$ cat config.mk
export PLATFORM = ihp-sg13g2
export DESIGN_NAME = la_capture_ctrl_flat
export DESIGN_NICKNAME = d
export VERILOG_FILES = /design/src/rtl/la_capture_ctrl_pkg.sv /design/src/rtl/la_capture_ctrl_if.sv /design/src/rtl/la_capture_ctrl_trig.sv /design/src/rtl/la_capture_ctrl.sv /design/src/flat_wrapper.sv
export SDC_FILE = /design/constraint.sdc
export NUM_CORES = 1
export LEC_CHECK = 0
export BUFFER_PORTS_ARGS = -buffer_cell sg13g2_buf_1
export CAP_MARGIN = 20
export CORE_UTILIZATION = 52
export DETAILED_ROUTE_END_ITERATION = 8
export PLACE_DENSITY = 0.78
export SLEW_MARGIN = 20
export SYNTH_ARGS = -nofsm -noshare
export SYNTH_HDL_FRONTEND = slang
export SYNTH_HIERARCHICAL = 1
export SYNTH_SLANG_ARGS = --single-unit
$ cat constraint.sdc
create_clock -name clk -period 3.3 [get_ports clk]
set_clock_uncertainty 0.2 [all_clocks]
set_input_delay 0.66 -clock clk [delete_from_list [all_inputs] [get_ports clk]]
set_output_delay 0.66 -clock clk [all_outputs]
set_load 0.05 [all_outputs]
$ cat src/rtl/la_capture_ctrl_pkg.sv
// Shared definitions for the logic-analyser capture front-end and its streamer.
// Contents: default sample/address widths, capture FSM state encodings and the
// sync bytes that frame a streamed buffer.
package la_capture_ctrl_pkg;

   localparam int LA_DATA_WIDTH = 8;
   localparam int LA_ADDR_WIDTH = 11;

   localparam logic [2:0] S_IDLE      = 3'd0;
   localparam logic [2:0] S_PRE       = 3'd1;
   localparam logic [2:0] S_WAIT_TRIG = 3'd2;
   localparam logic [2:0] S_POST      = 3'd3;
   localparam logic [2:0] S_STREAM    = 3'd4;

   localparam logic [7:0] LA_SYNC_BYTE_0 = 8'h55;
   localparam logic [7:0] LA_SYNC_BYTE_1 = 8'hAA;

endpackage

$ cat src/rtl/la_capture_ctrl_if.sv
// Sample-BRAM write port plus the capture/streamer handshake.
//   wr_en, wr_addr, wr_data : BRAM write port driven by the capture controller
//   stream_start            : held high while the streamer owns the buffer
//   stream_done             : one-cycle pulse from the streamer when finished
// master = capture controller, slave = BRAM / streamer side.
interface la_capture_ctrl_if #(
   parameter int DW = 8,
   parameter int AW = 11
);
   logic          wr_en;
   logic [AW-1:0] wr_addr;
   logic [DW-1:0] wr_data;
   logic          stream_start;
   logic          stream_done;

   modport master (
      output wr_en, wr_addr, wr_data, stream_start,
      input  stream_done
   );

   modport slave (
      input  wr_en, wr_addr, wr_data, stream_start,
      output stream_done
   );
endinterface

$ cat src/rtl/la_capture_ctrl_trig.sv
// la_trigger_match: combinational mask/value/edge trigger evaluation for one sample.
//   din_i        : current sample
//   prev_i       : previous captured sample, valid only when prev_valid_i
//   mask_i       : 1 = bit participates
//   value_i      : required level, or target value after a transition
//   edge_i       : 1 = bit is edge-qualified
//   hit_o        : every masked bit satisfied (mask==0 always hits)
module la_trigger_match #(
   parameter int DW = 8
) (
   input  logic [DW-1:0] din_i,
   input  logic [DW-1:0] prev_i,
   input  logic          prev_valid_i,
   input  logic [DW-1:0] mask_i,
   input  logic [DW-1:0] value_i,
   input  logic [DW-1:0] edge_i,
   output logic          hit_o
);
   logic [DW-1:0] level_ok;
   logic [DW-1:0] moved;
   logic [DW-1:0] bit_ok;

   assign level_ok = din_i ~^ value_i;
   // A transition needs a real previous sample that differed from the target.
   assign moved    = {DW{prev_valid_i}} & (prev_i ^ value_i);
   assign bit_ok   = ~mask_i | (level_ok & (~edge_i | moved));
   assign hit_o    = &bit_ok;
endmodule

$ cat src/rtl/la_capture_ctrl.sv
// la_capture_ctrl: capture front-end of the logic analyser.
// Arms on command, writes sampled words into the sample BRAM as a circular
// buffer, keeps pretrig_len samples of history, waits for the trigger, fills
// the remainder of the buffer and then hands it to the streamer.
//   clk, rst            : system clock, async active-high reset
//   arm_i, abort_i      : start capture from IDLE / drop back to IDLE
//   sample_en_i, din_i  : sample strobe and synchronised probe word
//   trig_*_i            : trigger mask/value/edge, latched on arm
//   pretrig_len_i       : pre-trigger history length, latched on arm
//   trigger_index_o     : buffer address of the trigger sample
//   capture_busy_o      : high in PRE, WAIT_TRIG, POST
//   triggered_o         : trigger seen since the last arm
//   bus                 : BRAM write port and stream handshake
//
// state     | meaning
// IDLE      | waiting for arm
// PRE       | filling pre-trigger history, trigger not evaluated
// WAIT_TRIG | writing freely around the ring, evaluating trigger
// POST      | filling the samples after the trigger
// STREAM    | buffer owned by the streamer until stream_done
module la_capture_ctrl
   import la_capture_ctrl_pkg::*;
#(
   parameter int DATA_WIDTH = LA_DATA_WIDTH,
   parameter int ADDR_WIDTH = LA_ADDR_WIDTH
) (
   input  logic                  clk,
   input  logic                  rst,
   input  logic                  arm_i,
   input  logic                  abort_i,
   input  logic                  sample_en_i,
   input  logic [DATA_WIDTH-1:0] din_i,
   input  logic [DATA_WIDTH-1:0] trig_mask_i,
   input  logic [DATA_WIDTH-1:0] trig_value_i,
   input  logic [DATA_WIDTH-1:0] trig_edge_i,
   input  logic [ADDR_WIDTH-1:0] pretrig_len_i,
   output logic [ADDR_WIDTH-1:0] trigger_index_o,
   output logic                  capture_busy_o,
   output logic                  triggered_o,
   la_capture_ctrl_if.master     bus
);
   localparam int DW = DATA_WIDTH;
   localparam int AW = ADDR_WIDTH;

   logic [2:0]    state_q,     state_d;
   logic [AW:0]   cnt_q,       cnt_d;
   logic [AW-1:0] ptr_q,       ptr_d;
   logic          wr_en_q,     wr_en_d;
   logic [AW-1:0] wr_addr_q,   wr_addr_d;
   logic [DW-1:0] wr_data_q,   wr_data_d;
   logic [AW-1:0] trig_idx_q,  trig_idx_d;
   logic          triggered_q, triggered_d;
   logic [DW-1:0] prev_q,      prev_d;
   logic          prev_vld_q,  prev_vld_d;
   logic [DW-1:0] mask_q,      mask_d;
   logic [DW-1:0] value_q,     value_d;
   logic [DW-1:0] edge_q,      edge_d;
   logic [AW-1:0] pre_q,       pre_d;

   logic          hit;
   logic          capture;
   logic          in_capture;
   logic [AW:0]   cnt_inc;
   logic [AW:0]   post_len;

   la_trigger_match #(.DW(DW)) u_match (
      .din_i        (din_i),
      .prev_i       (prev_q),
      .prev_valid_i (prev_vld_q),
      .mask_i       (mask_q),
      .value_i      (value_q),
      .edge_i       (edge_q),
      .hit_o        (hit)
   );

   assign cnt_inc    = cnt_q + {{AW{1'b0}}, 1'b1};
   // Samples after the trigger so that pre + trigger + post fills the buffer.
   assign post_len   = {1'b0, {AW{1'b1}}} - {1'b0, pre_q};
   assign in_capture = (state_q == S_PRE) || (state_q == S_WAIT_TRIG) || (state_q == S_POST);

   always_comb begin
      state_d     = state_q;
      cnt_d       = cnt_q;
      ptr_d       = ptr_q;
      wr_en_d     = 1'b0;
      wr_addr_d   = wr_addr_q;
      wr_data_d   = wr_data_q;
      trig_idx_d  = trig_idx_q;
      triggered_d = triggered_q;
      prev_d      = prev_q;
      prev_vld_d  = prev_vld_q;
      mask_d      = mask_q;
      value_d     = value_q;
      edge_d      = edge_q;
      pre_d       = pre_q;
      capture     = 1'b0;

      case (state_q)
         S_IDLE: begin
            if (arm_i && !abort_i) begin
               mask_d      = trig_mask_i;
               value_d     = trig_value_i;
               edge_d      = trig_edge_i;
               pre_d       = pretrig_len_i;
               cnt_d       = '0;
               ptr_d       = '0;
               triggered_d = 1'b0;
               prev_vld_d  = 1'b0;
               state_d     = (pretrig_len_i == '0) ? S_WAIT_TRIG : S_PRE;
            end
         end
         S_PRE: begin
            if (sample_en_i) begin
               capture = 1'b1;
               cnt_d   = cnt_inc;
               if (cnt_inc == {1'b0, pre_q}) state_d = S_WAIT_TRIG;
            end
         end
         S_WAIT_TRIG: begin
            if (sample_en_i) begin
               capture = 1'b1;
               if (hit) begin
                  trig_idx_d  = ptr_q;
                  triggered_d = 1'b1;
                  cnt_d       = '0;
                  state_d     = (post_len == '0) ? S_STREAM : S_POST;
               end
            end
         end
         S_POST: begin
            if (sample_en_i) begin
               capture = 1'b1;
               cnt_d   = cnt_inc;
               if (cnt_inc == post_len) state_d = S_STREAM;
            end
         end
         S_STREAM: begin
            if (bus.stream_done) state_d = S_IDLE;
         end
         default: state_d = S_IDLE;
      endcase

      if (capture) begin
         wr_en_d    = 1'b1;
         wr_addr_d  = ptr_q;
         wr_data_d  = din_i;
         ptr_d      = ptr_q + {{(AW-1){1'b0}}, 1'b1};
         prev_d     = din_i;
         prev_vld_d = 1'b1;
      end

      // The sample taken in the abort cycle is still written; only the state unwinds.
      if (abort_i && in_capture) state_d = S_IDLE;
   end

   always_ff @(posedge clk or posedge rst) begin
      if (rst) begin
         state_q     <= S_IDLE;
         cnt_q       <= '0;
         ptr_q       <= '0;
         wr_en_q     <= 1'b0;
         wr_addr_q   <= '0;
         wr_data_q   <= '0;
         trig_idx_q  <= '0;
         triggered_q <= 1'b0;
         prev_q      <= '0;
         prev_vld_q  <= 1'b0;
         mask_q      <= '0;
         value_q     <= '0;
         edge_q      <= '0;
         pre_q       <= '0;
      end else begin
         state_q     <= state_d;
         cnt_q       <= cnt_d;
         ptr_q       <= ptr_d;
         wr_en_q     <= wr_en_d;
         wr_addr_q   <= wr_addr_d;
         wr_data_q   <= wr_data_d;
         trig_idx_q  <= trig_idx_d;
         triggered_q <= triggered_d;
         prev_q      <= prev_d;
         prev_vld_q  <= prev_vld_d;
         mask_q      <= mask_d;
         value_q     <= value_d;
         edge_q      <= edge_d;
         pre_q       <= pre_d;
      end
   end

   assign bus.wr_en        = wr_en_q;
   assign bus.wr_addr      = wr_addr_q;
   assign bus.wr_data      = wr_data_q;
   assign bus.stream_start = (state_q == S_STREAM);
   assign trigger_index_o  = trig_idx_q;
   assign capture_busy_o   = in_capture;
   assign triggered_o      = triggered_q;
endmodule
$ cat src/flat_wrapper.sv
// flat-port wrapper written by rule: the top's interface ports become plain ports
module la_capture_ctrl_flat import la_capture_ctrl_pkg::*;
#(
   parameter int DATA_WIDTH = LA_DATA_WIDTH,
   parameter int ADDR_WIDTH = LA_ADDR_WIDTH
)
  (clk, rst, arm_i, abort_i, sample_en_i, din_i, trig_mask_i, trig_value_i, trig_edge_i, pretrig_len_i, trigger_index_o, capture_busy_o, triggered_o, bus_wr_en, bus_wr_addr, bus_wr_data, bus_stream_start, bus_stream_done);
  la_capture_ctrl_if bus_i ();
  input  logic clk;
  input  logic rst;
  input  logic arm_i;
  input  logic abort_i;
  input  logic sample_en_i;
  input  logic [DATA_WIDTH-1:0] din_i;
  input  logic [DATA_WIDTH-1:0] trig_mask_i;
  input  logic [DATA_WIDTH-1:0] trig_value_i;
  input  logic [DATA_WIDTH-1:0] trig_edge_i;
  input  logic [ADDR_WIDTH-1:0] pretrig_len_i;
  output logic [ADDR_WIDTH-1:0] trigger_index_o;
  output logic capture_busy_o;
  output logic triggered_o;
  output wire logic [$bits(bus_i.wr_en)-1:0] bus_wr_en;
  output wire logic [$bits(bus_i.wr_addr)-1:0] bus_wr_addr;
  output wire logic [$bits(bus_i.wr_data)-1:0] bus_wr_data;
  output wire logic [$bits(bus_i.stream_start)-1:0] bus_stream_start;
  input wire logic [$bits(bus_i.stream_done)-1:0] bus_stream_done;
  assign bus_wr_en = bus_i.wr_en;
  assign bus_wr_addr = bus_i.wr_addr;
  assign bus_wr_data = bus_i.wr_data;
  assign bus_stream_start = bus_i.stream_start;
  assign bus_i.stream_done = bus_stream_done;
  la_capture_ctrl #(.DATA_WIDTH(DATA_WIDTH), .ADDR_WIDTH(ADDR_WIDTH)) u_core (.clk(clk), .rst(rst), .arm_i(arm_i), .abort_i(abort_i), .sample_en_i(sample_en_i), .din_i(din_i), .trig_mask_i(trig_mask_i), .trig_value_i(trig_value_i), .trig_edge_i(trig_edge_i), .pretrig_len_i(pretrig_len_i), .trigger_index_o(trigger_index_o), .capture_busy_o(capture_busy_o), .triggered_o(triggered_o), .bus(bus_i));
endmodule
==> out/results.ini, run 1 <==
[yosys]
ys_top_cells_by_count=94 x dfrbpq_1, 66 x mux2_1, 59 x o21ai_1
synth_area_leaders=dfrbpq_1 51%, mux2_1 13%, o21ai_1 5.9%
synth_top_cell_area_share=0.508
postSynthCellCount=488
ys_seq_area_frac=0.508
yosysTopAreaCell=dfrbpq_1
syn_area_per_cell_um2=18.6
synthFlopType=dfrbpq_1
post-synth-top-count-cell=dfrbpq_1
ys.warnings.count=5
ys_types=34
synth_area_mm2=0.00907
synth_nets=537
ys_seq_elements=94

[detailed_routing]
post_drt_wl_per_cell_um=27.5
drtPass1Iterations=4
drtIter0Drc=207
num_vias=3841
ant_nets=0
drc=0
drt_wl_total_um=16300
viasPerCell=6.48

[power]
cellPowerDensity_mw_per_mm2=404
leakage_nw=493
vdd_drop_max_v=0.00455

[place]
portBuffers=82
place_congestion=0.558
dp_hpwl_um=12800

[hold_path]
hold_path_depth=2
min-delay-start=u_core/bus.wr_addr[0]$_DFFE_PP0P_
hold_end=u_core/bus.wr_addr[0]$_DFFE_PP0P_
hold_path.class=flip-flop to flip-flop

[cells_and_area]
nNetsFinal=642
antenna_cells=0
area_growth_pct=9.70
layout-drive-gt1-share=0.0371

[worst_setup_path]
r2r_slack_ns=1.25
critPathKind=input pin to flip-flop
required_ns=3.31
startpoint_type=input pin
reg2reg_depth=9
timing.rr.end=u_core/state_q[1]$_DFFE_PP0P_
r2r_start=u_core/cnt_q[2]$_DFFE_PP0P_
crit_path_end_kind=flip-flop
cp.arrival_ns=2.20
cp_max_fo=8

[sta]
drv_fanout=1
finalCritPeriodShare=0.663
hold_violations=0
timing.final.crit_period_ns=2.19
worst_pin_slew_ns=0.536
setup_viol=0
worst_hold_slack_ns=0.0982
slew-limit-headroom=0.786
setup-tns-final_ns=0
fmax_mhz=457
slew_viol_final=0
rsz0062_at_grt=false

[global_routing]
grt_usage=0.0806
grt_pass1_wl_um=26000
grt.overflow.total=0
grt_max_degree=17
grt_pass1_vias=3988
antenna_found_initial=0

[clocking]
holdBufCountCts=0
cts_made_buffers=17
ctsHtreeMaxLevel=4
cts_tree=done
clock-root-buffer=buf_4
clk_pin_slew_ns=0.03
clk-insertion-delay-late_ns=0.33
cts_setup_buffers=0
cts_max_path_buffers=2
cts_sinks=94
cts_resized=0

[die]
core_mm2=0.0169
start_util=0.537
rows=34
dieWidth_um=167
die_h_um=167
pin_count=83
dieArea_mm2=0.0279
tap_cells=0

[flow_run]
cap_violations=0

[run_status]
status=finished, violations left
failed_checks=max-fanout violations

## per-stage QoR
step / utilization / setup slack (ns) / power, W / instances / area, µm²
after floorplan: - / 0.611 / 0.00314 / 488 / 9070
after global placement: 0.565 / 0.835 / 0.00334 / 574 / 9550
after detailed placement: 0.565 / 0.795 / 0.00340 / 574 / 9550
after CTS: 0.589 / 1.15 / 0.00404 / 593 / 9950
after global routing: 0.589 / 0.950 / 0.00422 / 593 / 9950
final: 0.589 / 1.11 / 0.00402 / 593 / 9950
## layout by cell type, fill, tap and decap left out, drive strengths merged
cell / synthesis / layout
buf: 38 / 141
dfrbpq: 94 / 94
mux2: 67 / 67
o21ai: 59 / 59
nand2: 27 / 27
nor2: 25 / 25
inv: 18 / 20
a21oi: 20 / 20
nand3: 18 / 18
nand2b: 15 / 15
a21o: 13 / 13
xor2: 13 / 13
nor3: 13 / 13
nand3b: 11 / 11
xnor2: 10 / 10
and2: 9 / 9
nor4: 7 / 7
nor2b: 6 / 6
and3: 5 / 5
a22oi: 4 / 4
nand4: 4 / 4
a221oi: 4 / 4
or4: 3 / 3
and4: 2 / 2
or2: 1 / 1
or3: 1 / 1
mux4: 1 / 1
## metal layers
metal   track usage  vias up  wire length [µm]
Metal1            -     1991                 -
Metal5            0        -                15
Metal3        0.118      102              6920
Metal2        0.217     1746              8900
Metal4            0        2               504
## state kept, by name (all words and copies together) (netlist names), 11 cells and up
name,flops
u_core/trigger_index_o,11
u_core/cnt_q,12
u_core/pre_q,11
u_core/bus.wr_addr,11
u_core/ptr_q,11
## worst max-delay path by stage
| stage | from | to | slack (ns) | cells after the start |
|---|---|---|---|---|
| 2_1_floorplan | rst | u_core/bus.wr_addr[0]$_DFFE_PP0P_ | 0.61 | 1 |
| 3_3_place_gp | din_i[2] | u_core/cnt_q[9]$_DFFE_PP0P_ | 0.84 | 14 |
| 3_5_place_dp | din_i[6] | u_core/cnt_q[9]$_DFFE_PP0P_ | 0.80 | 14 |
| 4_1_cts | din_i[6] | u_core/cnt_q[9]$_DFFE_PP0P_ | 1.15 | 14 |
| 5_1_grt | din_i[6] | u_core/cnt_q[7]$_DFFE_PP0P_ | 0.95 | 14 |
| 6_report | din_i[4] | u_core/cnt_q[9]$_DFFE_PP0P_ | 1.11 | 14 |
## layout make-up
cell class                 count  area [µm²]
clock inverter                 2        10.9
timing repair buffer         124         900
clock buffer                  17         392
inverter                      18        98.0
fill                         854        6950
multi-input combinational    338        3950
sequential                    94        4600
## report_power, final
part	total [W]	switching [W]	internal (W)
registers	0.00226	0.000221	0.00204
logic	0.00112	0.000626	0.000495
clock network	0.000639	0.000272	0.000367
## cell families after synthesis
group / share of synthesized area
xor gates and xnor gates: 0.0368
buffers and inverters: 0.0574
and+or+nand+nor: 0.151
AOI/OAI and AO/OA: 0.108
DFF: 0.508
muxes: 0.138
## critical path: stages
cell and delay, ns:
buf_1 0.09, nand2b_1 0.10, o21ai_1 0.09, a21oi_1 0.09
nor4_1 0.19, and2_1 0.13, nand2_1 0.07, nand2_1 0.06
a22oi_1 0.12, or2_1 0.15, buf_1 0.14, buf_1 0.14
o21ai_1 0.11, o21ai_1 0.06
No activity file was read; power rests on OpenSTA's default activity.
==> run 2, diff against run 1 <==
--- a/config.mk
+++ b/config.mk
@@ -5,11 +5,12 @@
 export SDC_FILE = /design/constraint.sdc
 export NUM_CORES = 1
 export LEC_CHECK = 0
+export ABC_AREA = 1
 export BUFFER_PORTS_ARGS = -buffer_cell sg13g2_buf_1
 export CAP_MARGIN = 20
 export CORE_UTILIZATION = 52
 export DETAILED_ROUTE_END_ITERATION = 8
-export PLACE_DENSITY = 0.78
+export PLACE_DENSITY = 0.79
 export SLEW_MARGIN = 20
 export SYNTH_ARGS = -nofsm -noshare
 export SYNTH_HDL_FRONTEND = slang
==> constraint.sdc (replaced) <==
create_clock -name clk -period 2.11 [get_ports clk]
set_clock_uncertainty 0.2 [all_clocks]
set_input_delay 0.422 -clock clk [delete_from_list [all_inputs] [get_ports clk]]
set_output_delay 0.422 -clock clk [all_outputs]
set_load 0.05 [all_outputs]
==> out/results.ini, run 2 <==
[global_routing]
grt_usage=0.0824
grt_pass1_wl_um=24600
grt.overflow.total=0
grt_max_degree=17
grt_pass1_vias=3869
antenna_found_initial=0

[cells_and_area]
final_common_cell=buf_1
regMostFlops=u_core/cnt_q
area_growth_pct=14.7
final_cell_mix=118 x buf_1, 111 x nand2_1, 92 x dfrbpq_1
nNetsFinal=702
antenna_cells=0
layout-drive-gt1-share=0.0689
largest_register_ffs=12

[yosys]
synthFlopType=dfrbpq_1
synth_top_cell_area_share=0.545
post-synth-top-count-cell=nand2_1
synth_area_mm2=0.00845
ys_seq_area_frac=0.545
ys.warnings.count=5
synth_nets=572
ys_types=25
synth_area_leaders=dfrbpq_1 54%, nand2_1 9.5%, mux2_1 8.4%
ys_top_cells_by_count=111 x nand2_1, 94 x dfrbpq_1, 59 x inv_1
syn_area_per_cell_um2=16.2
postSynthCellCount=523
yosysTopAreaCell=dfrbpq_1
ys_seq_elements=94

[worst_setup_path]
cp_slowest_cell=dfrbpq_2
max_stage_delay_ns=0.23
worstPathBufferInverterCount=1
cp.arrival_ns=1.98
crit_chain=nand2_2 -> nor3_2 -> nand3_1 -> nor2b_2 -> nand3_1 -> buf_2 -> nor2_2 -> nand2_2 -> xor2_1 -> nand2_2 -> nor2_2 -> nand2_2 -> nand3_1 -> nand2_1 -> nand2_2 -> nand2_2 -> nand2_1 -> nand2_1
reg2reg_depth=18
crit_family=simple AND/OR/NAND/NOR gates
path_common_cell=nand2_2
r2r_start=u_core/cnt_q[0]$_DFFE_PP0P_
startpoint_type=flip-flop
crit_path_end_kind=flip-flop
cp_max_fo=6
crit_path_start=u_core/cnt_q[0]$_DFFE_PP0P_
critPathKind=flip-flop to flip-flop
timing.rr.end=u_core/state_q[1]$_DFFE_PP0P_
cp.depth=18
required_ns=2.13
r2r_slack_ns=0.14

[power]
vdd_drop_max_v=0.00823
power_w=0.00641
cellPowerDensity_mw_per_mm2=661
leakage_nw=440

[die]
die_h_um=162
start_util=0.533
tap_cells=0
rows=33
dieArea_mm2=0.0264
core_mm2=0.0159
pin_count=83
dieWidth_um=162

[detailed_routing]
post_drt_wl_per_cell_um=23.7
viasPerCell=5.86
num_vias=3828
drtIter0Drc=197
drc=0
ant_nets=0
drt_wl_total_um=15500
drtPass1Iterations=4

[hold_path]
hold_path.class=input pin to flip-flop
hold_end=u_core/edge_q[0]$_DFFE_PP0P_
hold_path_depth=2
min-delay-start=trig_edge_i[0]

[sta]
slew_viol_final=0
slew-limit-headroom=0.892
hold_violations=0
drv_fanout=1
worst_hold_slack_ns=0.0713
finalCritPeriodShare=0.932
worst_slack_ns=0.144
timing.final.crit_period_ns=1.97
worst_pin_slew_ns=0.270
fmax_mhz=509
setup_viol=0

[run_status]
failed_checks=max-fanout violations
status=finished, violations left

[flow_run]
cap_violations=0

[clocking]
cts_max_path_buffers=2
cts_tree=done
holdBufCountCts=0
clk_pin_slew_ns=0.04
cts_made_buffers=17
cts_sinks=94
clock-root-buffer=buf_4
ctsHtreeMaxLevel=4
clk-insertion-delay-late_ns=0.34

[place]
portBuffers=82
place_congestion=0.492
preCtsSetupSlack_ns=0.0615
dp_hpwl_um=12300

run 2: how the worst max path moves through the flow:
stage                                                 end  slack, ns
floorplan                    u_core/ptr_q[10]$_DFFE_PP0P_       0.21
global placement    u_core/trigger_index_o[7]$_DFFE_PP0P_       0.13
detailed placement            u_core/cnt_q[1]$_DFFE_PP0P_       0.06
CTS                         u_core/state_q[1]$_DFFE_PP0P_       0.11
global route                u_core/state_q[1]$_DFFE_PP0P_     -0.003
finish                      u_core/state_q[1]$_DFFE_PP0P_       0.14
run 2: final cells by class:
cell class,count,area [µm²]
Inverter,61,341
Multi-Input combinational cell,357,3440
Clock inverter,2,10.9
Sequential cell,94,4610
Timing Repair Buffer,122,898
Clock buffer,17,392
Fill cell,810,6170
run 2: worst reg2reg max path: stages (launching register included):
cell and delay [ns]:
dfrbpq_2 0.23, nand2_2 0.08, nor3_2 0.09, nand3_1 0.13
nor2b_2 0.10, nand3_1 0.12, buf_2 0.12, nor2_2 0.06
nand2_2 0.07, xor2_1 0.16, nand2_2 0.08, nor2_2 0.06
nand2_2 0.04, nand3_1 0.05, nand2_1 0.07, nand2_2 0.06
nand2_2 0.05, nand2_1 0.04, nand2_1 0.05
run 2: layer usage:
metal | routed length (µm) | vias to the layer above | part of all wire | track usage
Metal1 | - | 2029 | - | -
Metal2 | 9000 | 1738 | 0.58 | 0.223
Metal3 | 6200 | 61 | 0.40 | 0.118
Metal4 | 300 | 0 | 0.019 | 0
Metal5 | 0 | - | 0 | 0
run 2: cells by family after synthesis:
kind of cell	share of synthesized area
flops	0.545
xor+xnor	0.0137
buf+inv	0.0492
simple gates	0.230
mux	0.0837
compound gates	0.0788
run 2: power by group:
| group | switching, W | internal (W) |
|---|---|---|
| Clock | 0.000427 | 0.000575 |
| Sequential | 0.000307 | 0.00325 |
| Combinational | 0.00115 | 0.000696 |
run 2: metrics by stage:
stage               utilization  setup TNS (ns)  cells  cell area, µm²
floorplan                     -               0    523            8450
global placement          0.582               0    630            9240
detailed placement        0.582               0    630            9240
CTS                       0.608               0    649            9640
global route              0.611        -0.00341    653            9690
finish                    0.611               0    653            9690
run 2: timing repair:
| item | 4_1_cts | 5_1_grt |
|---|---|---|
| setup buffers | 0 | 4 |
| endpoints found under the hold margin | 0 | 0 |
| setup endpoints to repair | 0 | 4 |
| resized for setup | 0 | 6 |
==> run 3, diff against run 2 <==
--- a/config.mk
+++ b/config.mk
@@ -9,6 +9,7 @@
 export BUFFER_PORTS_ARGS = -buffer_cell sg13g2_buf_1
 export CAP_MARGIN = 20
 export CORE_UTILIZATION = 52
+export CTS_BUF_LIST = sg13g2_buf_8
 export DETAILED_ROUTE_END_ITERATION = 8
 export PLACE_DENSITY = 0.79
 export SLEW_MARGIN = 20
==> out/results.ini, run 3 (synthesis results as in run 2) <==
[run_status]
status=finished, violations left
failed_checks=max-fanout violations

[hold_path]
hold_path.class=flip-flop to flip-flop
hold_path_depth=2
hold_end=u_core/bus.wr_addr[5]$_DFFE_PP0P_
min-delay-start=u_core/bus.wr_addr[5]$_DFFE_PP0P_

[place]
dp_hpwl_um=12300
preCtsSetupSlack_ns=0.0615
portBuffers=82
dpl.cell_count=630
placed_cell_area_mm2=0.00924
place_congestion=0.492

[global_routing]
grt_max_degree=17
grt_usage=0.0824
antenna_found_initial=0
grt_pass1_vias=3869
grt_pass1_wl_um=24600
grt.overflow.total=0

[sta]
timing.final.crit_period_ns=1.97
hold_violations=0
finalCritPeriodShare=0.933
worst_slack_ns=0.141
setup_viol=0
setup-tns-final_ns=0
fmax_mhz=508
drv_fanout=1
worst_pin_slew_ns=0.271
slew-limit-headroom=0.892
slew_viol_final=0

[power]
power_w=0.00643
vdd_drop_max_v=0.00866
leakage_nw=440
cellPowerDensity_mw_per_mm2=662

[die]
tap_cells=0
die_h_um=162
pin_count=83
core_mm2=0.0159
dieWidth_um=162
dieArea_mm2=0.0264
start_util=0.533
rows=33

[cells_and_area]
finalNonFillerCells=653
finish.instance_area_mm2=0.00970
largest_register_ffs=12
layout-drive-gt1-share=0.0689
area_growth_pct=14.8
fillers=808
nNetsFinal=702
final_cell_mix=118 x buf_1, 111 x nand2_1, 92 x dfrbpq_1
antenna_cells=0
final_common_cell=buf_1
regMostFlops=u_core/cnt_q

[detailed_routing]
drtPass1Iterations=4
drt_wl_total_um=15500
drc=0
viasPerCell=5.86
drtIter0Drc=197
num_vias=3825
ant_nets=0
post_drt_wl_per_cell_um=23.7

[clocking]
ctsHtreeMaxLevel=4
holdBufCountCts=0
cts_sinks=94
cts_max_path_buffers=2
cts_tree=done
clk_pin_slew_ns=0.03
cts_made_buffers=17
clock-root-buffer=buf_8
clk-insertion-delay-late_ns=0.23

[worst_setup_path]
critPathKind=flip-flop to flip-flop
cp.arrival_ns=1.88
crit_path_end_kind=flip-flop
timing.rr.end=u_core/state_q[1]$_DFFE_PP0P_
reg2reg_depth=18
cp_max_fo=6
required_ns=2.02
r2r_slack_ns=0.14
r2r_start=u_core/cnt_q[0]$_DFFE_PP0P_
startpoint_type=flip-flop

[flow_run]
cap_violations=0

-- run 3: cell count changes in the layout (fill, tap and decap cells not counted) --
cell   previous run  this run
buf_4             2         1
buf_8            16        17
-- run 3: routing by layer --
| metal | wire, µm | part of all wire | track usage |
|---|---|---|---|
| Metal3 | 6210 | 0.40 | 0.118 |
| Metal5 | 0 | 0 | 0 |
| Metal4 | 197 | 0.013 | 0 |
| Metal2 | 9090 | 0.59 | 0.223 |
-- run 3: final cells by class --
class	instances	area, µm²	share of cell area
clock buffers	17	401	0.0413
clock inverters	2	10.9	0.00112
inverters	61	341	0.0352
multi-input cells	357	3440	0.355
flip-flops and latches	94	4610	0.475
repair buffers	122	898	0.0926
-- run 3: worst max path at each step --
stage                                             to                           from  slack, ns  cells past startpoint
2_1_floorplan           u_core/ptr_q[10]$_DFFE_PP0P_  u_core/state_q[1]$_DFFE_PP0P_       0.21                      8
3_3_place_gp   u_core/trigger_index_o[7]$_DFFE_PP0P_                       din_i[4]       0.13                     14
3_5_place_dp             u_core/cnt_q[1]$_DFFE_PP0P_                       din_i[5]       0.06                     16
4_1_cts                u_core/state_q[1]$_DFFE_PP0P_    u_core/cnt_q[0]$_DFFE_PP0P_       0.11                     17
5_1_grt                u_core/state_q[1]$_DFFE_PP0P_    u_core/cnt_q[0]$_DFFE_PP0P_     -0.002                     18
6_report               u_core/state_q[1]$_DFFE_PP0P_    u_core/cnt_q[0]$_DFFE_PP0P_       0.14                     18
-- run 3: per-stage QoR --
step | hold slack, ns | util
2_1_floorplan | 0.0768 | -
3_3_place_gp | 0.0772 | 0.582
3_5_place_dp | 0.0802 | 0.582
4_1_cts | 0.0893 | 0.608
5_1_grt | 0.107 | 0.611
6_report | 0.0843 | 0.611
-- run 3: report_power, final --
part,switching [W],internal [W],total [W]
sequential,0.000308,0.00326,0.00356
combinational,0.00115,0.000696,0.00185
clock,0.000423,0.000589,0.00101
total,0.00188,0.00454,0.00643
-- run 3: what timing repair did --
item,CTS,global route
setup buffers,0,4
setup endpoints to repair,0,4
resized for setup,0,6
-- run 3: critical path: stages (launching register included) --
cell and delay, ns:
dfrbpq_2 0.22, nand2_2 0.08, nor3_2 0.09, nand3_1 0.13, nor2b_2 0.10, nand3_1 0.11
buf_2 0.12, nor2_2 0.06, nand2_2 0.07, xor2_1 0.16, nand2_2 0.08, nor2_2 0.06
nand2_2 0.04, nand3_1 0.05, nand2_1 0.07, nand2_2 0.06, nand2_2 0.05, nand2_1 0.04
nand2_1 0.05
